This design was run with a modified .lib file in place of the original IHP SG13G2 PDK's. Gate delays, capacitances and power were changed (see the excerpt below), so these are not the results of the original IHP SG13G2. The PDK's .lef, .gds and wire RC files are unchanged.

--- src/rtl/hatch_sequencer_if.sv ---
// Operator inputs and display-side outputs of the hatch sequencer.
// The master drives the switches/button; the slave is the sequencer itself.
interface hatch_sequencer_if;
  logic       enable;
  logic       start;
  logic       heat;
  logic [2:0] state;
  logic [4:0] frame;
  logic [6:0] elapsed;
  logic       tick;
  logic       disp_en;
  logic       led_fail;
  logic       led_heat;

  modport master (
    output enable, start, heat,
    input  state, frame, elapsed, tick, disp_en, led_fail, led_heat
  );

  modport slave (
    input  enable, start, heat,
    output state, frame, elapsed, tick, disp_en, led_fail, led_heat
  );
endinterface

--- src/rtl/hatch_sequencer.sv ---
// Hatch-cycle controller: owns the 1 s time base, animation frame index,
// cold-exposure timeout and elapsed-seconds counter for the display path.
module hatch_sequencer #(
  parameter int TICK_DIV    = 1000,
  parameter int FRAME_SEC   = 2,
  parameter int GROW_START  = 10,
  parameter int HATCH_FRAME = 16,
  parameter int COLD_LIMIT  = 5
) (
  input  logic              clk,
  input  logic              rst,
  hatch_sequencer_if.slave  bus
);

  localparam int PRE_W = $clog2(TICK_DIV);
  localparam int PH_W  = (FRAME_SEC > 1) ? $clog2(FRAME_SEC) : 1;

  localparam logic [PRE_W-1:0] PRE_MAX   = PRE_W'(TICK_DIV - 1);
  localparam logic [PH_W-1:0]  PH_MAX    = PH_W'(FRAME_SEC - 1);
  localparam logic [4:0]       GROW_F    = 5'(GROW_START);
  localparam logic [4:0]       HATCH_F   = 5'(HATCH_FRAME);
  localparam logic [2:0]       COLD_MAX  = 3'(COLD_LIMIT);
  localparam logic [6:0]       ELAPS_MAX = 7'd99;

  typedef enum logic [2:0] {
    S_IDLE     = 3'd0,
    S_READY    = 3'd1,
    S_INCUBATE = 3'd2,
    S_GROW     = 3'd3,
    S_HATCHED  = 3'd4,
    S_FAILED   = 3'd5
  } state_t;

  state_t           state_q, state_d;
  logic [PRE_W-1:0] pre_q, pre_d;
  logic [PH_W-1:0]  phase_q, phase_d;
  logic [4:0]       frame_q, frame_d;
  logic [6:0]       elapsed_q, elapsed_d;
  logic [2:0]       cold_q, cold_d;
  logic             running_q, running_d, tick_w;

  function automatic logic [4:0] sat_frame(input logic [4:0] v);
    return (v >= HATCH_F) ? HATCH_F : v + 5'd1;
  endfunction

  function automatic logic [6:0] sat_elapsed(input logic [6:0] v);
    return (v >= ELAPS_MAX) ? ELAPS_MAX : v + 7'd1;
  endfunction

  function automatic logic [2:0] sat_cold(input logic [2:0] v);
    return (v >= COLD_MAX) ? COLD_MAX : v + 3'd1;
  endfunction

  assign running_q = (state_q == S_INCUBATE) || (state_q == S_GROW);
  assign running_d = (state_d == S_INCUBATE) || (state_d == S_GROW);
  assign tick_w    = running_q && (pre_q == PRE_MAX);

  always_ff @(posedge clk) begin
    if (rst) state_q <= S_IDLE;
    else     state_q <= state_d;
  end

  // Transition checks run on registered counters; fail outranks grow.
  always_comb begin
    state_d = state_q;
    if (!bus.enable) begin
      state_d = S_IDLE;
    end else begin
      case (state_q)
        S_IDLE:     state_d = S_READY;
        S_READY:    if (bus.start) state_d = S_INCUBATE;
        S_INCUBATE: begin
          if (cold_q == COLD_MAX)      state_d = S_FAILED;
          else if (frame_q == GROW_F)  state_d = S_GROW;
        end
        S_GROW:     if (frame_q == HATCH_F) state_d = S_HATCHED;
        S_HATCHED,
        S_FAILED:   if (bus.start) state_d = S_READY;
        default:    state_d = S_IDLE;
      endcase
    end
  end

  always_comb begin
    pre_d     = pre_q;
    phase_d   = phase_q;
    frame_d   = frame_q;
    elapsed_d = elapsed_q;
    cold_d    = cold_q;
    if (state_d == S_IDLE || state_d == S_READY || state_q == S_READY) begin
      pre_d     = '0;
      phase_d   = '0;
      frame_d   = '0;
      elapsed_d = '0;
      cold_d    = '0;
    end else if (running_q) begin
      pre_d = (tick_w || !running_d) ? '0 : pre_q + PRE_W'(1);
      if (tick_w) begin
        elapsed_d = sat_elapsed(elapsed_q);
        if (phase_q == PH_MAX) begin
          phase_d = '0;
          frame_d = sat_frame(frame_q);
        end else begin
          phase_d = phase_q + PH_W'(1);
        end
      end
      // Cold exposure only accumulates while staying in INCUBATE.
      if (state_q != S_INCUBATE || state_d != S_INCUBATE || bus.heat) cold_d = '0;
      else if (tick_w)                                                   cold_d = sat_cold(cold_q);
    end
  end

  always_ff @(posedge clk) begin
    if (rst) begin
      pre_q     <= '0;
      phase_q   <= '0;
      frame_q   <= '0;
      elapsed_q <= '0;
      cold_q    <= '0;
    end else begin
      pre_q     <= pre_d;
      phase_q   <= phase_d;
      frame_q   <= frame_d;
      elapsed_q <= elapsed_d;
      cold_q    <= cold_d;
    end
  end

  always_comb begin
    bus.state    = state_q;
    bus.frame    = frame_q;
    bus.elapsed  = elapsed_q;
    bus.tick     = tick_w;
    bus.disp_en  = (state_q != S_IDLE);
    bus.led_fail = (state_q == S_FAILED);
    bus.led_heat = bus.heat && running_q;
  end

endmodule

--- src/flat_wrapper.sv ---
// flat-port wrapper written by rule: the top's interface ports become plain ports
module hatch_sequencer_flat 
#(
  parameter int TICK_DIV    = 1000,
  parameter int FRAME_SEC   = 2,
  parameter int GROW_START  = 10,
  parameter int HATCH_FRAME = 16,
  parameter int COLD_LIMIT  = 5
)
  (clk, rst, bus_enable, bus_start, bus_heat, bus_state, bus_frame, bus_elapsed, bus_tick, bus_disp_en, bus_led_fail, bus_led_heat);
  hatch_sequencer_if bus_i ();
  input  logic clk;
  input  logic rst;
  input wire logic [$bits(bus_i.enable)-1:0] bus_enable;
  input wire logic [$bits(bus_i.start)-1:0] bus_start;
  input wire logic [$bits(bus_i.heat)-1:0] bus_heat;
  output wire logic [$bits(bus_i.state)-1:0] bus_state;
  output wire logic [$bits(bus_i.frame)-1:0] bus_frame;
  output wire logic [$bits(bus_i.elapsed)-1:0] bus_elapsed;
  output wire logic [$bits(bus_i.tick)-1:0] bus_tick;
  output wire logic [$bits(bus_i.disp_en)-1:0] bus_disp_en;
  output wire logic [$bits(bus_i.led_fail)-1:0] bus_led_fail;
  output wire logic [$bits(bus_i.led_heat)-1:0] bus_led_heat;
  assign bus_i.enable = bus_enable;
  assign bus_i.start = bus_start;
  assign bus_i.heat = bus_heat;
  assign bus_state = bus_i.state;
  assign bus_frame = bus_i.frame;
  assign bus_elapsed = bus_i.elapsed;
  assign bus_tick = bus_i.tick;
  assign bus_disp_en = bus_i.disp_en;
  assign bus_led_fail = bus_i.led_fail;
  assign bus_led_heat = bus_i.led_heat;
  hatch_sequencer #(.TICK_DIV(TICK_DIV), .FRAME_SEC(FRAME_SEC), .GROW_START(GROW_START), .HATCH_FRAME(HATCH_FRAME), .COLD_LIMIT(COLD_LIMIT)) u_core (.clk(clk), .rst(rst), .bus(bus_i));
endmodule
--- config.mk ---
export PLATFORM = ihp-sg13g2
export DESIGN_NAME = hatch_sequencer_flat
export DESIGN_NICKNAME = d
export VERILOG_FILES = /design/src/rtl/hatch_sequencer_if.sv /design/src/rtl/hatch_sequencer.sv /design/src/flat_wrapper.sv
export SDC_FILE = /design/constraint.sdc
export NUM_CORES = 1
export LEC_CHECK = 0
export BUFFER_PORTS_ARGS = -buffer_cell sg13g2_buf_4
export CORE_MARGIN = 30
export CORE_UTILIZATION = 25
export DETAILED_ROUTE_END_ITERATION = 6
export GPL_ROUTABILITY_DRIVEN = 0
export LIB_FILES = /design/modified/sg13g2_stdcell_typ_1p20V_25C.lib
export REMOVE_ABC_BUFFERS = 1
export SLEW_MARGIN = 20
export SYNTH_ARGS = -nofsm -noshare
export SYNTH_HDL_FRONTEND = slang
export SYNTH_SLANG_ARGS = --single-unit
export TNS_END_PERCENT = 30
--- constraint.sdc ---
create_clock -name clk -period 1.6 [get_ports clk]
set_input_delay 0.16 -clock clk [delete_from_list [all_inputs] [get_ports clk]]
set_output_delay 0.16 -clock clk [all_outputs]
set_load 0.05 [all_outputs]
--- ihp-sg13g2_excerpts/config.mk ---
# From ihp-sg13g2/config.mk (excerpt)
# A value set with ?= is a default, which the design's own settings replace.
export DONT_USE_CELLS += \
sg13g2_lgcp_1 \
sg13g2_sighold \
sg13g2_slgcp_1 \
sg13g2_dfrbp_2
export MIN_ROUTING_LAYER    ?= Metal2
export MAX_ROUTING_LAYER    ?= Metal5
--- ihp-sg13g2_excerpts/tech.lef ---
# From ihp-sg13g2/lef/sg13g2_tech.lef (excerpt)
LAYER Metal2
  TYPE ROUTING ;
  DIRECTION VERTICAL ;
  PITCH 0.48 ;
  WIDTH 0.20 ;
END Metal2
LAYER Metal3
  TYPE ROUTING ;
  DIRECTION HORIZONTAL ;
  PITCH 0.42 ;
  WIDTH 0.20 ;
END Metal3
LAYER Metal4
  TYPE ROUTING ;
  DIRECTION VERTICAL ;
  PITCH 0.48 ;
  WIDTH 0.20 ;
END Metal4
LAYER Metal5
  TYPE ROUTING ;
  DIRECTION HORIZONTAL ;
  PITCH 0.42 ;
  WIDTH 0.20 ;
END Metal5
# From ihp-sg13g2/lef/sg13g2_stdcell.lef (excerpt)
SITE CoreSite
  CLASS CORE ;
  SIZE 0.48 BY 3.78 ;
END CoreSite
--- ihp-sg13g2_excerpts/setRC.tcl ---
# From ihp-sg13g2/setRC.tcl (excerpt)
# kohm/um and pF/um, for estimates until the routed wires are extracted.
set_layer_rc -layer Metal2 -resistance 2.53519E-03 -capacitance 1.69121E-04
set_layer_rc -layer Metal3 -resistance 1.54329E-03 -capacitance 1.82832E-04
set_layer_rc -layer Metal4 -resistance 6.31424E-04 -capacitance 1.66454E-04
set_layer_rc -layer Metal5 -resistance 6.84051E-04 -capacitance 8.57431E-05
set_wire_rc -signal -resistance 2.07259E-03 -capacitance 1.73072E-04
set_wire_rc -clock -resistance 2.48603E-03 -capacitance 1.44812E-04
--- ihp-sg13g2_excerpts/modified/cells.lib ---
/* modified .lib: these are not the original PDK's values */
/* Excerpt of the modified library that the flow read. It holds, for a selection of cell families,
   the type with the most total area after synthesis of the first run. It also covers part of the
   worst setup path after synthesis of the first run. Delay tables are given for some arcs of that
   path, cut to the rows and columns near its slews and loads. Of an arc's conditions, only those
   that set its delay on the path are kept. The other tables are samples, cut to their first index
   points. Other cells, attributes and tables are omitted. */
/* /design/modified/sg13g2_stdcell_typ_1p20V_25C.lib (modified) */
library (sg13g2_stdcell_typ_1p20V_25C) {
  delay_model : table_lookup;
  capacitive_load_unit (1,pf);
  leakage_power_unit : "1pW";
  time_unit : "1ns";
  voltage_unit : "1V";
  input_threshold_pct_fall : 50;
  input_threshold_pct_rise : 50;
  nom_voltage : 1.2;
  output_threshold_pct_fall : 50;
  output_threshold_pct_rise : 50;
  slew_lower_threshold_pct_fall : 20;
  slew_lower_threshold_pct_rise : 20;
  slew_upper_threshold_pct_fall : 80;
  slew_upper_threshold_pct_rise : 80;
  power_lut_template (POWER_7x7ds1) {
    variable_1 : input_transition_time;
    variable_2 : total_output_net_capacitance;
  }
  lu_table_template (TIMING_DELAY_7x7ds1) {
    variable_1 : input_net_transition;
    variable_2 : total_output_net_capacitance;
  }
  power_lut_template (passive_POWER_7x1ds1) {
    variable_1 : input_transition_time;
  }
  cell (sg13g2_a21oi_1) {
    area : 9.072;
    cell_leakage_power : 206.059;
    pin (Y) {
      direction : "output";
      function : "!((A1*A2)+B1)";
      internal_power () {
        related_pin : "B1";
        rise_power (POWER_7x7ds1) {
          index_1 ("0.0186, 0.0966");
          index_2 ("0.001, 0.0234");
          values ( \
            "0.00240321, 0.0028827", \
            "0.00233951, 0.00261601" \
          );
        }
      }
    }
    pin (A1) {
      direction : "input";
      capacitance : 0.00256183;
    }
    pin (A2) {
      direction : "input";
      capacitance : 0.00259207;
    }
    pin (B1) {
      direction : "input";
      capacitance : 0.00244655;
    }
  }
  cell (sg13g2_a221oi_1) {
    area : 14.5152;
    pin (Y) {
      direction : "output";
      function : "!((A1*A2)+(B1*B2)+C1)";
      timing () {
        related_pin : "B2";
        timing_sense : negative_unate;
        timing_type : combinational;
        when : "(A1 * !A2 * B1 * !C1)";
        cell_rise (TIMING_DELAY_7x7ds1) {
          index_1 ("0.0186, 0.0966");
          index_2 ("0.001, 0.0234");
          values ( \
            "0.0826487, 0.236313", \
            "0.104926, 0.259944" \
          );
        }
      }
    }
    pin (A1) {
      direction : "input";
      capacitance : 0.00252157;
    }
    pin (A2) {
      direction : "input";
      capacitance : 0.0025521;
    }
    pin (B1) {
      direction : "input";
      capacitance : 0.00248585;
    }
    pin (B2) {
      direction : "input";
      capacitance : 0.0025675;
    }
    pin (C1) {
      direction : "input";
      capacitance : 0.00242752;
    }
  }
  cell (sg13g2_and2_1) {
    area : 9.072;
    cell_leakage_power : 312.375;
    pin (X) {
      direction : "output";
      function : "(A*B)";
    }
    pin (A) {
      direction : "input";
      capacitance : 0.00325448;
    }
    pin (B) {
      direction : "input";
      capacitance : 0.00324623;
    }
  }
  cell (sg13g2_and4_1) {
    area : 14.5152;
    pin (X) {
      direction : "output";
      function : "(A*B*C*D)";
      timing () {
        related_pin : "B";
        timing_sense : positive_unate;
        timing_type : combinational;
        cell_rise (TIMING_DELAY_7x7ds1) {
          index_1 ("0.0966, 0.174");
          index_2 ("0.039, 0.0648, 0.108");
          values ( \
            "0.294562, 0.369337, 0.492914", \
            "0.320477, 0.395415, 0.519126" \
          );
        }
      }
    }
    pin (A) {
      direction : "input";
      capacitance : 0.00303331;
    }
    pin (B) {
      direction : "input";
      capacitance : 0.00319461;
    }
    pin (C) {
      direction : "input";
      capacitance : 0.00318872;
    }
    pin (D) {
      direction : "input";
      capacitance : 0.00319891;
    }
  }
  cell (sg13g2_buf_1) {
    area : 7.2576;
    cell_leakage_power : 169.888;
    pin (X) {
      direction : "output";
      function : "A";
      timing () {
        related_pin : "A";
        timing_sense : positive_unate;
        timing_type : combinational;
        cell_fall (TIMING_DELAY_7x7ds1) {
          index_1 ("0.0186, 0.0966");
          index_2 ("0.001, 0.0234, 0.039");
          values ( \
            "0.0511174, 0.104654, 0.138491", \
            "0.0829169, 0.137872, 0.171772" \
          );
        }
      }
    }
    pin (A) {
      direction : "input";
      capacitance : 0.00187861;
    }
  }
  cell (sg13g2_dfrbpq_1) {
    area : 48.9888;
    cell_leakage_power : 929.139;
    pin (Q) {
      direction : "output";
      function : "IQ";
      timing () {
        related_pin : "CLK";
        timing_sense : non_unate;
        timing_type : rising_edge;
        cell_rise (TIMING_DELAY_7x7ds1) {
          index_1 ("0.0186, 0.0966, 0.174");
          index_2 ("0.039, 0.0648, 0.108");
          values ( \
            "0.28871, 0.367049, 0.49735", \
            "0.330416, 0.408364, 0.538751", \
            "0.358251, 0.436187, 0.566534" \
          );
        }
      }
    }
    pin (CLK) {
      direction : "input";
      capacitance : 0.0026035;
      internal_power () {
        rise_power (passive_POWER_7x1ds1) {
          index_1 ("0.0186, 0.0966, 0.174");
          values ( \
            "0.00950025, 0.00916803, 0.00919073" \
          );
        }
      }
    }
    pin (D) {
      direction : "input";
      capacitance : 0.00133444;
    }
    pin (RESET_B) {
      direction : "input";
      capacitance : 0.00478146;
    }
    ff (IQ,IQN) {
      clear : "RESET_B'";
      clocked_on : "CLK";
      next_state : "D";
    }
  }
  cell (sg13g2_inv_1) {
    area : 5.4432;
    cell_leakage_power : 79.384;
    pin (Y) {
      direction : "output";
      function : "!(A)";
      timing () {
        related_pin : "A";
        timing_sense : negative_unate;
        timing_type : combinational;
        cell_rise (TIMING_DELAY_7x7ds1) {
          index_1 ("0.0186, 0.0966, 0.174");
          index_2 ("0.001, 0.0234, 0.039");
          values ( \
            "0.0148066, 0.0611258, 0.0922586", \
            "0.02868, 0.0917129, 0.124086", \
            "0.0356107, 0.115942, 0.152091" \
          );
        }
      }
    }
    pin (A) {
      direction : "input";
      capacitance : 0.00295347;
    }
  }
  cell (sg13g2_mux2_1) {
    area : 18.144;
    cell_leakage_power : 394.142;
    pin (X) {
      direction : "output";
      function : "(!S*A0)+(S*A1)";
      timing () {
        related_pin : "A0";
        timing_sense : positive_unate;
        timing_type : combinational;
        cell_rise (TIMING_DELAY_7x7ds1) {
          index_1 ("0.0186, 0.0966, 0.174");
          index_2 ("0.001, 0.0234");
          values ( \
            "0.068431, 0.1296", \
            "0.0991918, 0.160649", \
            "0.120124, 0.182355" \
          );
        }
      }
    }
    pin (A0) {
      direction : "input";
      capacitance : 0.00286397;
    }
    pin (A1) {
      direction : "input";
      capacitance : 0.00297115;
    }
    pin (S) {
      direction : "input";
      capacitance : 0.00520182;
    }
  }
  cell (sg13g2_nand2_1) {
    area : 7.2576;
    cell_leakage_power : 188.49;
    pin (Y) {
      direction : "output";
      function : "!(A*B)";
      internal_power () {
        related_pin : "B";
        rise_power (POWER_7x7ds1) {
          index_1 ("0.0186, 0.0966, 0.174");
          index_2 ("0.001, 0.0234, 0.039");
          values ( \
            "0.00138107, 0.00148553, 0.00146805", \
            "0.00127306, 0.00138915, 0.00139283", \
            "0.00135543, 0.00134549, 0.00137176" \
          );
        }
      }
    }
    pin (A) {
      direction : "input";
      capacitance : 0.00352083;
    }
    pin (B) {
      direction : "input";
      capacitance : 0.00363331;
    }
  }
  cell (sg13g2_nand3_1) {
    area : 9.072;
    pin (Y) {
      direction : "output";
      function : "!(A*B*C)";
      timing () {
        related_pin : "B";
        timing_sense : negative_unate;
        timing_type : combinational;
        cell_fall (TIMING_DELAY_7x7ds1) {
          index_1 ("0.0966, 0.174, 0.3294");
          index_2 ("0.001, 0.0234");
          values ( \
            "0.0785079, 0.220834", \
            "0.0954725, 0.252065", \
            "0.118347, 0.305442" \
          );
        }
      }
    }
    pin (A) {
      direction : "input";
      capacitance : 0.00351332;
    }
    pin (B) {
      direction : "input";
      capacitance : 0.00367158;
    }
    pin (C) {
      direction : "input";
      capacitance : 0.00363459;
    }
  }
  cell (sg13g2_nor2_1) {
    area : 7.2576;
    cell_leakage_power : 95.362;
    pin (Y) {
      direction : "output";
      function : "!(A+B)";
      timing () {
        related_pin : "A";
        timing_sense : negative_unate;
        timing_type : combinational;
        cell_rise (TIMING_DELAY_7x7ds1) {
          index_1 ("0.0186, 0.0966, 0.174, 0.3294");
          index_2 ("0.001, 0.0234");
          values ( \
            "0.049079, 0.202313", \
            "0.0767644, 0.238727", \
            "0.0918076, 0.270499", \
            "0.11022, 0.326388" \
          );
        }
      }
    }
    pin (A) {
      direction : "input";
      capacitance : 0.00374004;
    }
    pin (B) {
      direction : "input";
      capacitance : 0.00359044;
    }
  }
  cell (sg13g2_o21ai_1) {
    area : 9.072;
    cell_leakage_power : 250.747;
    pin (Y) {
      direction : "output";
      function : "!((A1+A2)*B1)";
      timing () {
        related_pin : "A1";
        timing_sense : negative_unate;
        timing_type : combinational;
        cell_rise (TIMING_DELAY_7x7ds1) {
          index_1 ("0.0186, 0.0966");
          index_2 ("0.001, 0.0234, 0.039");
          values ( \
            "0.0601573, 0.201264, 0.297886", \
            "0.0858135, 0.230429, 0.327305" \
          );
        }
      }
    }
    pin (A1) {
      direction : "input";
      capacitance : 0.00340527;
    }
    pin (A2) {
      direction : "input";
      capacitance : 0.00337401;
    }
    pin (B1) {
      direction : "input";
      capacitance : 0.00324173;
    }
  }
  cell (sg13g2_or2_1) {
    area : 9.072;
    cell_leakage_power : 188.428;
    pin (X) {
      direction : "output";
      function : "(A+B)";
      timing () {
        related_pin : "A";
        timing_sense : positive_unate;
        timing_type : combinational;
        cell_rise (TIMING_DELAY_7x7ds1) {
          index_1 ("0.0186, 0.0966");
          index_2 ("0.001, 0.0234, 0.039");
          values ( \
            "0.0445297, 0.0966494, 0.130961", \
            "0.073889, 0.126422, 0.160776" \
          );
        }
      }
    }
    pin (A) {
      direction : "input";
      capacitance : 0.00316;
    }
    pin (B) {
      direction : "input";
      capacitance : 0.00294031;
    }
  }
  cell (sg13g2_tiehi) {
    area : 7.2576;
    cell_leakage_power : 102.777;
    pin (L_HI) {
      direction : "output";
      function : "1";
    }
  }
  cell (sg13g2_xnor2_1) {
    area : 14.5152;
    cell_leakage_power : 247.354;
    pin (Y) {
      direction : "output";
      function : "!(A^B)";
      timing () {
        related_pin : "A";
        timing_sense : non_unate;
        timing_type : combinational;
        cell_rise (TIMING_DELAY_7x7ds1) {
          index_1 ("0.0186, 0.0966, 0.174");
          index_2 ("0.001, 0.0234");
          values ( \
            "0.069627, 0.238611", \
            "0.10488, 0.279786", \
            "0.12678, 0.31535" \
          );
        }
      }
    }
    pin (A) {
      direction : "input";
      capacitance : 0.0047223;
    }
    pin (B) {
      direction : "input";
      capacitance : 0.00427418;
    }
  }
}
The following results are with the modified .lib, not the original.
=== Use of the excerpt's cells after synthesis of the first run ===
{| class="wikitable"
|+ Instances and area
! library cell !! number !! area (um2)
|-
| dfrbpq_1 || 29 || 1420.7
|-
| a21oi_1 || 17 || 154.2
|-
| nand2_1 || 20 || 145.2
|-
| nor2_1 || 20 || 145.2
|-
| o21ai_1 || 15 || 136.1
|-
| a221oi_1 || 9 || 130.6
|-
| and2_1 || 10 || 90.7
|-
| inv_1 || 16 || 87.1
|-
| buf_1 || 9 || 65.3
|-
| nand3_1 || 7 || 63.5
|-
| and4_1 || 4 || 58.1
|-
| xnor2_1 || 4 || 58.1
|-
| or2_1 || 4 || 36.3
|-
| mux2_1 || 1 || 18.1
|-
| tiehi || 1 || 7.3
|-
| types not in the excerpt (17) || 48 || 556.9
|-
| all cells || 214 || 3173.3
|}

=== Slew, load and delay along the worst setup path after synthesis of the first run ===
Ideal clock, no wire load.

* Path kind: flip-flop to flip-flop
* Launch clock arrival: 0.0000 ns

{| class="wikitable"
|+ Arc by arc
! library cell !! pins !! transitions !! input slew (ns) !! output load (pF) !! arc delay (ns) !! arrival at the output (ns)
|-
| dfrbpq_1 || CLK->Q || rise->rise || 0.0000 || 0.0572 || 0.3342 || 0.3342
|-
| buf_8 || A->X || rise->rise || 0.2602 || 0.0278 || 0.1448 || 0.4790
|-
| nand2b_2 || B->Y || rise->fall || 0.0371 || 0.0127 || 0.0590 || 0.5380
|-
| buf_1 || A->X || fall->fall || 0.0562 || 0.0328 || 0.1411 || 0.6791
|-
| nor2_1 || A->Y || fall->rise || 0.1048 || 0.0113 || 0.1537 || 0.8328
|-
| and4_1 || B->X || rise->rise || 0.1398 || 0.0650 || 0.3845 || 1.2173
|-
| nand3_1 || B->Y || rise->fall || 0.2865 || 0.0025 || 0.1241 || 1.3414
|-
| a221oi_1 || B2->Y || fall->rise || 0.0800 || 0.0013 || 0.1024 || 1.4438
|}

* Arrival time: 1.4438 ns
* Required time: 1.4565 ns
* Path slack: 0.0128 ns

The following results are with the modified .lib, not the original.
==> results of run 1 <==
-- worst min path at each step --
stage	start	cells past startpoint	slack, ps	to
3_3_place_gp	u_core.bus.elapsed[6]	2	300	u_core.bus.elapsed[6]
5_1_grt	bus_enable	3	180	u_core.bus.state[2]
2_1_floorplan	bus_enable	2	270	u_core.bus.state[2]
4_1_cts	bus_enable	3	170	u_core.bus.state[2]
3_5_place_dp	u_core.bus.elapsed[6]	2	310	u_core.bus.elapsed[6]
6_report	bus_enable	3	180	u_core.bus.state[2]
-- per-layer routing --
| layer | share of wire | routed length [µm] | GRT usage | vias up |
|---|---|---|---|---|
| Metal5 | 0 | 0 | 0 | - |
| Metal4 | 0.013 | 76 | 0 | 0 |
| Metal3 | 0.43 | 2620 | 0.0472 | 21 |
| Metal2 | 0.55 | 3330 | 0.0697 | 738 |
| Metal1 | - | - | - | 873 |
-- registers in the layout, summed over array words and instances (netlist names) --
signal              count
u_core.bus.elapsed      7
u_core.bus.frame        5
u_core.bus.state        3
u_core.cold_q           3
u_core.phase_q          1
u_core.pre_q           10
-- power by group --
group	internal [mW]	switching (mW)	total, mW
combinational	0.0191	0.0383	0.0575
sequential	0.846	0.00398	0.850
clock	0.206	0.171	0.377
total	1.07	0.213	1.28
-- Yosys cell counts --
library cell	count
or2_1	4
nand2b_2	1
a221oi_1	9
mux2_1	1
nor4_2	1
a22oi_1	2
buf_8	1
and4_1	4
nor2b_2	1
nand3_1	7
nand4_1	9
nor2_1	20
or4_1	2
nor2b_1	5
dfrbpq_1	29
nor3_1	6
buf_1	9
and2_1	10
buf_2	1
xnor2_1	4
o21ai_1	15
nand3b_1	4
xor2_1	4
nor4_1	2
nand2_1	20
nand2b_1	5
or3_1	1
a21o_1	2
inv_1	16
and3_1	1
a21oi_1	17
tiehi	1
-- logic make-up (layout without fill, tap and decap cells) --
| kind of cell | after synthesis | in the layout | synth area share |
|---|---|---|---|
| compound gates | 45 | 45 | 0.147 |
| xor+xnor | 8 | 8 | 0.0366 |
| buf+inv | 27 | 65 | 0.0583 |
| flops | 29 | 29 | 0.448 |
| mux | 1 | 1 | 0.00572 |
| other cells | 1 | 29 | 0.00229 |
| simple gates | 103 | 103 | 0.302 |
-- final cells by class --
type                            instances  area [µm²]
Fill cell                             835        8450
Multi-Input combinational cell        157        1560
Sequential cell                        29        1420
Timing Repair Buffer                   37         435
Tie cell                               29         210
Clock buffer                            9         131
Inverter                               16        87.1
Clock inverter                          3        16.3
-- worst max-delay path: stages, from the launching register on --
cell      delay [ps]
dfrbpq_1         300
nand2b_2         130
nor2_1           190
and4_1           300
buf_4            170
-- through the flow --
step,hold slack (ps),setup WS [ps],std cells,instance area [µm²],util
after floorplan,268,-40.3,231,3280,-
after global placement,305,268,268,3710,0.302
after detailed placement,311,207,268,3710,0.302
after CTS,166,131,280,3860,0.314
after global routing,181,49.9,280,3860,0.314
final,180,148,280,3860,0.314
==> impl_metrics.env, run 1 <==
export IMPL_tritoncts="done"
export IMPL_cts_setup_buffers=0
export IMPL_crit_fanout=8
export IMPL_finish_net_count=284
export IMPL_critical_path_endpoint_type="output pin"
export IMPL_timing_critical_path_arrival_ps=1290
export IMPL_globalRoute_totalOverflow=0
export IMPL_slew_headroom=0.861
export IMPL_p_per_area_mw_per_mm2=333
export IMPL_nWellTaps=0
export IMPL_syn_to_final_growth_pct=21.7
export IMPL_largest_net_degree_at_the_start_of_global_routing=9
export IMPL_max_cap_viols=0
export IMPL_die_w_um=173
export IMPL_post_cts_resized_instances=0
export IMPL_finalCritPeriodShare=0.907
export IMPL_antenna_found_initial=0
export IMPL_clk_pin_slew_worst_paths_ps=30
export IMPL_clk_insertion_delay_late_ps=200
export IMPL_commonest_non_fill_non_tap_cells_in_the_layout="32 x buf_4, 29 x dfrbpq_1, 29 x tiehi, 20 x nor2_1, 20 x nand2_1"
export IMPL_hpwl_um=4710
export IMPL_critPathKind="flip-flop to output pin"
export IMPL_grt_pass1_wl_um=9570
export IMPL_final_layout_size_suffix_gt1_frac=0.125
export IMPL_netlist_area_mm2=0.00317
export IMPL_final_setup_tns_ps=0
export IMPL_clockBufferDepth=2
export IMPL_num_io_pins=24
export IMPL_avgRoutedWirePerCell_um=21.5
export IMPL_critical_path_reg2reg_startpoint="u_core.bus.state[1]"
export IMPL_vias=1632
export IMPL_cp_endpoint="bus_tick"
export IMPL_hold_path_class="input pin to flip-flop"
export IMPL_holdBufCountCts=0
export IMPL_ys_top_cells_by_area="dfrbpq_1 45%, a21oi_1 4.9%, nand2_1 4.6%"
export IMPL_avg_synthesized_cell_area_um2=14.8
export IMPL_drt_pass1_iterations=4
export IMPL_max_vdd_ir_drop_uv=2110
export IMPL_initial_core_utilization=0.258
export IMPL_max_freq_mhz=689
export IMPL_detail_route_antenna_nets=0
export IMPL_via_count_of_the_first_global_routing_pass=1614
export IMPL_synth_seq_area_share=0.448
export IMPL_worstReg2RegEnd="u_core.bus.frame[2]"
export IMPL_grt_total_usage=0.0286
export IMPL_coreArea_mm2=0.0123
export IMPL_floorplan_rows=29
export IMPL_via_per_inst=5.83
export IMPL_worst_endpoint_required_ps=1440
export IMPL_critPathLaunchType="flip-flop"
export IMPL_synth_top_cell_by_area="dfrbpq_1"
export IMPL_tritoncts_num_buffers=9
export IMPL_synth_seq_cells=29
export IMPL_leakagePower_nw=950
export IMPL_mostFrequentLayoutCell="buf_4"
export IMPL_diodes=0
export IMPL_tightestPinTransition_ps=347
export IMPL_reg2reg_setup_slack_ps=200
export IMPL_dr_first_iter_drc_count=116
export IMPL_finalPower_mw=1.28
export IMPL_drc=0
export IMPL_fin_crit_ps=1450
export IMPL_overall_die_height_um=173
export IMPL_outcome="finished, final reports clean"
export IMPL_hold_viol=0
export IMPL_drv_slew=0
export IMPL_fanout_violations=0
export IMPL_yosys_cell_types_count=32
export IMPL_timing_final_setup_violations=0
export IMPL_synth_cells=214
export IMPL_synth_top_area_frac=0.448
export IMPL_cts_num_sinks=29
export IMPL_timing_critical_path_from="u_core.bus.state[1]"
export IMPL_ys_warnings_count=1
export IMPL_route_final_wire_length_um=6030
export IMPL_die_area_mm2=0.0298
export IMPL_port_buffer_count=23
export IMPL_grt_setup_unrepaired="false"
export IMPL_reg2reg_depth=6
export IMPL_clockRootBuffer="buf_4"
export IMPL_finClkSkew_ps=5.81
export IMPL_clock_tree_htree_level_count=3
Note: power is estimated with default switching activity, not from simulation.
==> run 2, diff against run 1 <==
--- a/config.mk
+++ b/config.mk
@@ -7,7 +7,7 @@
 export LEC_CHECK = 0
 export BUFFER_PORTS_ARGS = -buffer_cell sg13g2_buf_4
 export CORE_MARGIN = 30
-export CORE_UTILIZATION = 25
+export CORE_UTILIZATION = 39
 export DETAILED_ROUTE_END_ITERATION = 6
 export GPL_ROUTABILITY_DRIVEN = 0
 export LIB_FILES = /design/modified/sg13g2_stdcell_typ_1p20V_25C.lib
The following results are with the modified .lib, not the original.
==> impl_metrics.env, run 2 (synthesis results as in run 1) <==
export IMPL_cts_setup_buffers=0
export IMPL_syn_to_final_growth_pct=22.1
export IMPL_fin_crit_ps=1420
export IMPL_mostFrequentLayoutCell="buf_4"
export IMPL_holdBufCountCts=0
export IMPL_finalCritPeriodShare=0.886
export IMPL_timing_hold_ws_ps=166
export IMPL_coreArea_mm2=0.00780
export IMPL_num_io_pins=24
export IMPL_grt_pass1_wl_um=9060
export IMPL_detail_route_antenna_nets=0
export IMPL_vias=1569
export IMPL_p_per_area_mw_per_mm2=331
export IMPL_final_layout_size_suffix_gt1_frac=0.124
export IMPL_finClkSkew_ps=6.00
export IMPL_timing_critical_path_from="u_core.pre_q[0]"
export IMPL_timing_final_setup_violations=0
export IMPL_grt_total_usage=0.0367
export IMPL_slew_headroom=0.886
export IMPL_max_freq_mhz=705
export IMPL_tritoncts_num_buffers=9
export IMPL_worst_endpoint_required_ps=1670
export IMPL_critical_path_endpoint_type="flip-flop"
export IMPL_initial_core_utilization=0.407
export IMPL_finalPower_mw=1.28
export IMPL_tritoncts="done"
export IMPL_via_count_of_the_first_global_routing_pass=1564
export IMPL_dp_cells=270
export IMPL_drv_slew=0
export IMPL_final_setup_tns_ps=0
export IMPL_cts_num_sinks=29
export IMPL_grt_setup_unrepaired="false"
export IMPL_hold_path_class="input pin to flip-flop"
export IMPL_largest_register_ffs=10
export IMPL_timing_critical_path_arrival_ps=1490
export IMPL_clockBufferDepth=2
export IMPL_hold_viol=0
export IMPL_floorplan_rows=23
export IMPL_leakagePower_nw=458
export IMPL_clockRootBuffer="buf_4"
export IMPL_post_cts_resized_instances=0
export IMPL_clock_tree_htree_level_count=3
export IMPL_drt_pass1_iterations=4
export IMPL_critical_path_reg2reg_startpoint="u_core.pre_q[0]"
export IMPL_via_per_inst=5.56
export IMPL_critPathLaunchType="flip-flop"
export IMPL_diodes=0
export IMPL_avgRoutedWirePerCell_um=20.5
export IMPL_dr_first_iter_drc_count=102
export IMPL_finish_cell_count_without_fillers=282
export IMPL_die_w_um=150
export IMPL_tightestPinTransition_ps=285
export IMPL_clk_pin_slew_worst_paths_ps=40
export IMPL_worstHoldStart="bus_enable"
export IMPL_nWellTaps=0
export IMPL_largest_net_degree_at_the_start_of_global_routing=9
export IMPL_port_buffer_count=23
export IMPL_die_area_mm2=0.0226
export IMPL_route_final_wire_length_um=5790
export IMPL_finish_net_count=286
export IMPL_max_flop_register="u_core.pre_q"
export IMPL_crit_fanout=6
export IMPL_overall_die_height_um=150
export IMPL_commonest_non_fill_non_tap_cells_in_the_layout="32 x buf_4, 29 x dfrbpq_1, 29 x tiehi, 20 x nor2_1, 20 x nand2_1"
export IMPL_critPathKind="flip-flop to flip-flop"
export IMPL_dp_slack_ps=208
export IMPL_max_cap_viols=0
export IMPL_max_vdd_ir_drop_uv=2610
export IMPL_fanout_violations=0
export IMPL_hpwl_um=4510
export IMPL_setup_ws_ps=182
export IMPL_antenna_found_initial=0
export IMPL_globalRoute_totalOverflow=0
export IMPL_outcome="finished, final reports clean"
export IMPL_clk_insertion_delay_late_ps=210
export IMPL_drc=0
run 2: cell types whose count changed in the layout (fill, tap and decap cells not counted):
cell,before,now
buf_1,14,16
run 2: worst paths after layout:
path / cells past startpoint / to / slack, ps
worst max-delay path: 6 / u_core.bus.frame[1] / 180
worst min-delay path: 3 / u_core.bus.state[2] / 170
worst max register to register: 6 / u_core.bus.frame[1] / 180
worst min register to register: 2 / u_core.bus.elapsed[6] / 330
run 2: layout make-up:
type,count,area [µm²]
Clock buffer,9,131
Clock inverter,3,16.3
Fill cell,465,3930
Inverter,16,87.1
Multi-Input combinational cell,157,1560
Sequential cell,29,1420
Tie cell,29,210
Timing Repair Buffer,39,450
run 2: per-stage QoR:
stage | area (µm²) | util
after floorplan | 3280 | -
after global placement | 3730 | 0.478
after detailed placement | 3730 | 0.478
after CTS | 3880 | 0.497
after global routing | 3880 | 0.497
final | 3880 | 0.497
run 2: critical path: stages, from the launching register on:
cell	delay [ps]
dfrbpq_1	260
nand2_1	130
nor4_2	290
buf_1	140
nand3_1	230
or4_1	170
a21oi_1	50
run 2: layer usage:
layer,track usage,up-vias,wire length (µm)
Metal5,0.000644,-,29
Metal4,0.000616,2,104
Metal3,0.0535,21,2380
Metal2,0.0971,673,3280
Metal1,-,873,-
run 2: where the power goes:
part	internal [mW]	switching (mW)	total [mW]
clock	0.206	0.170	0.377
sequential	0.846	0.00343	0.849
combinational	0.0194	0.0383	0.0577
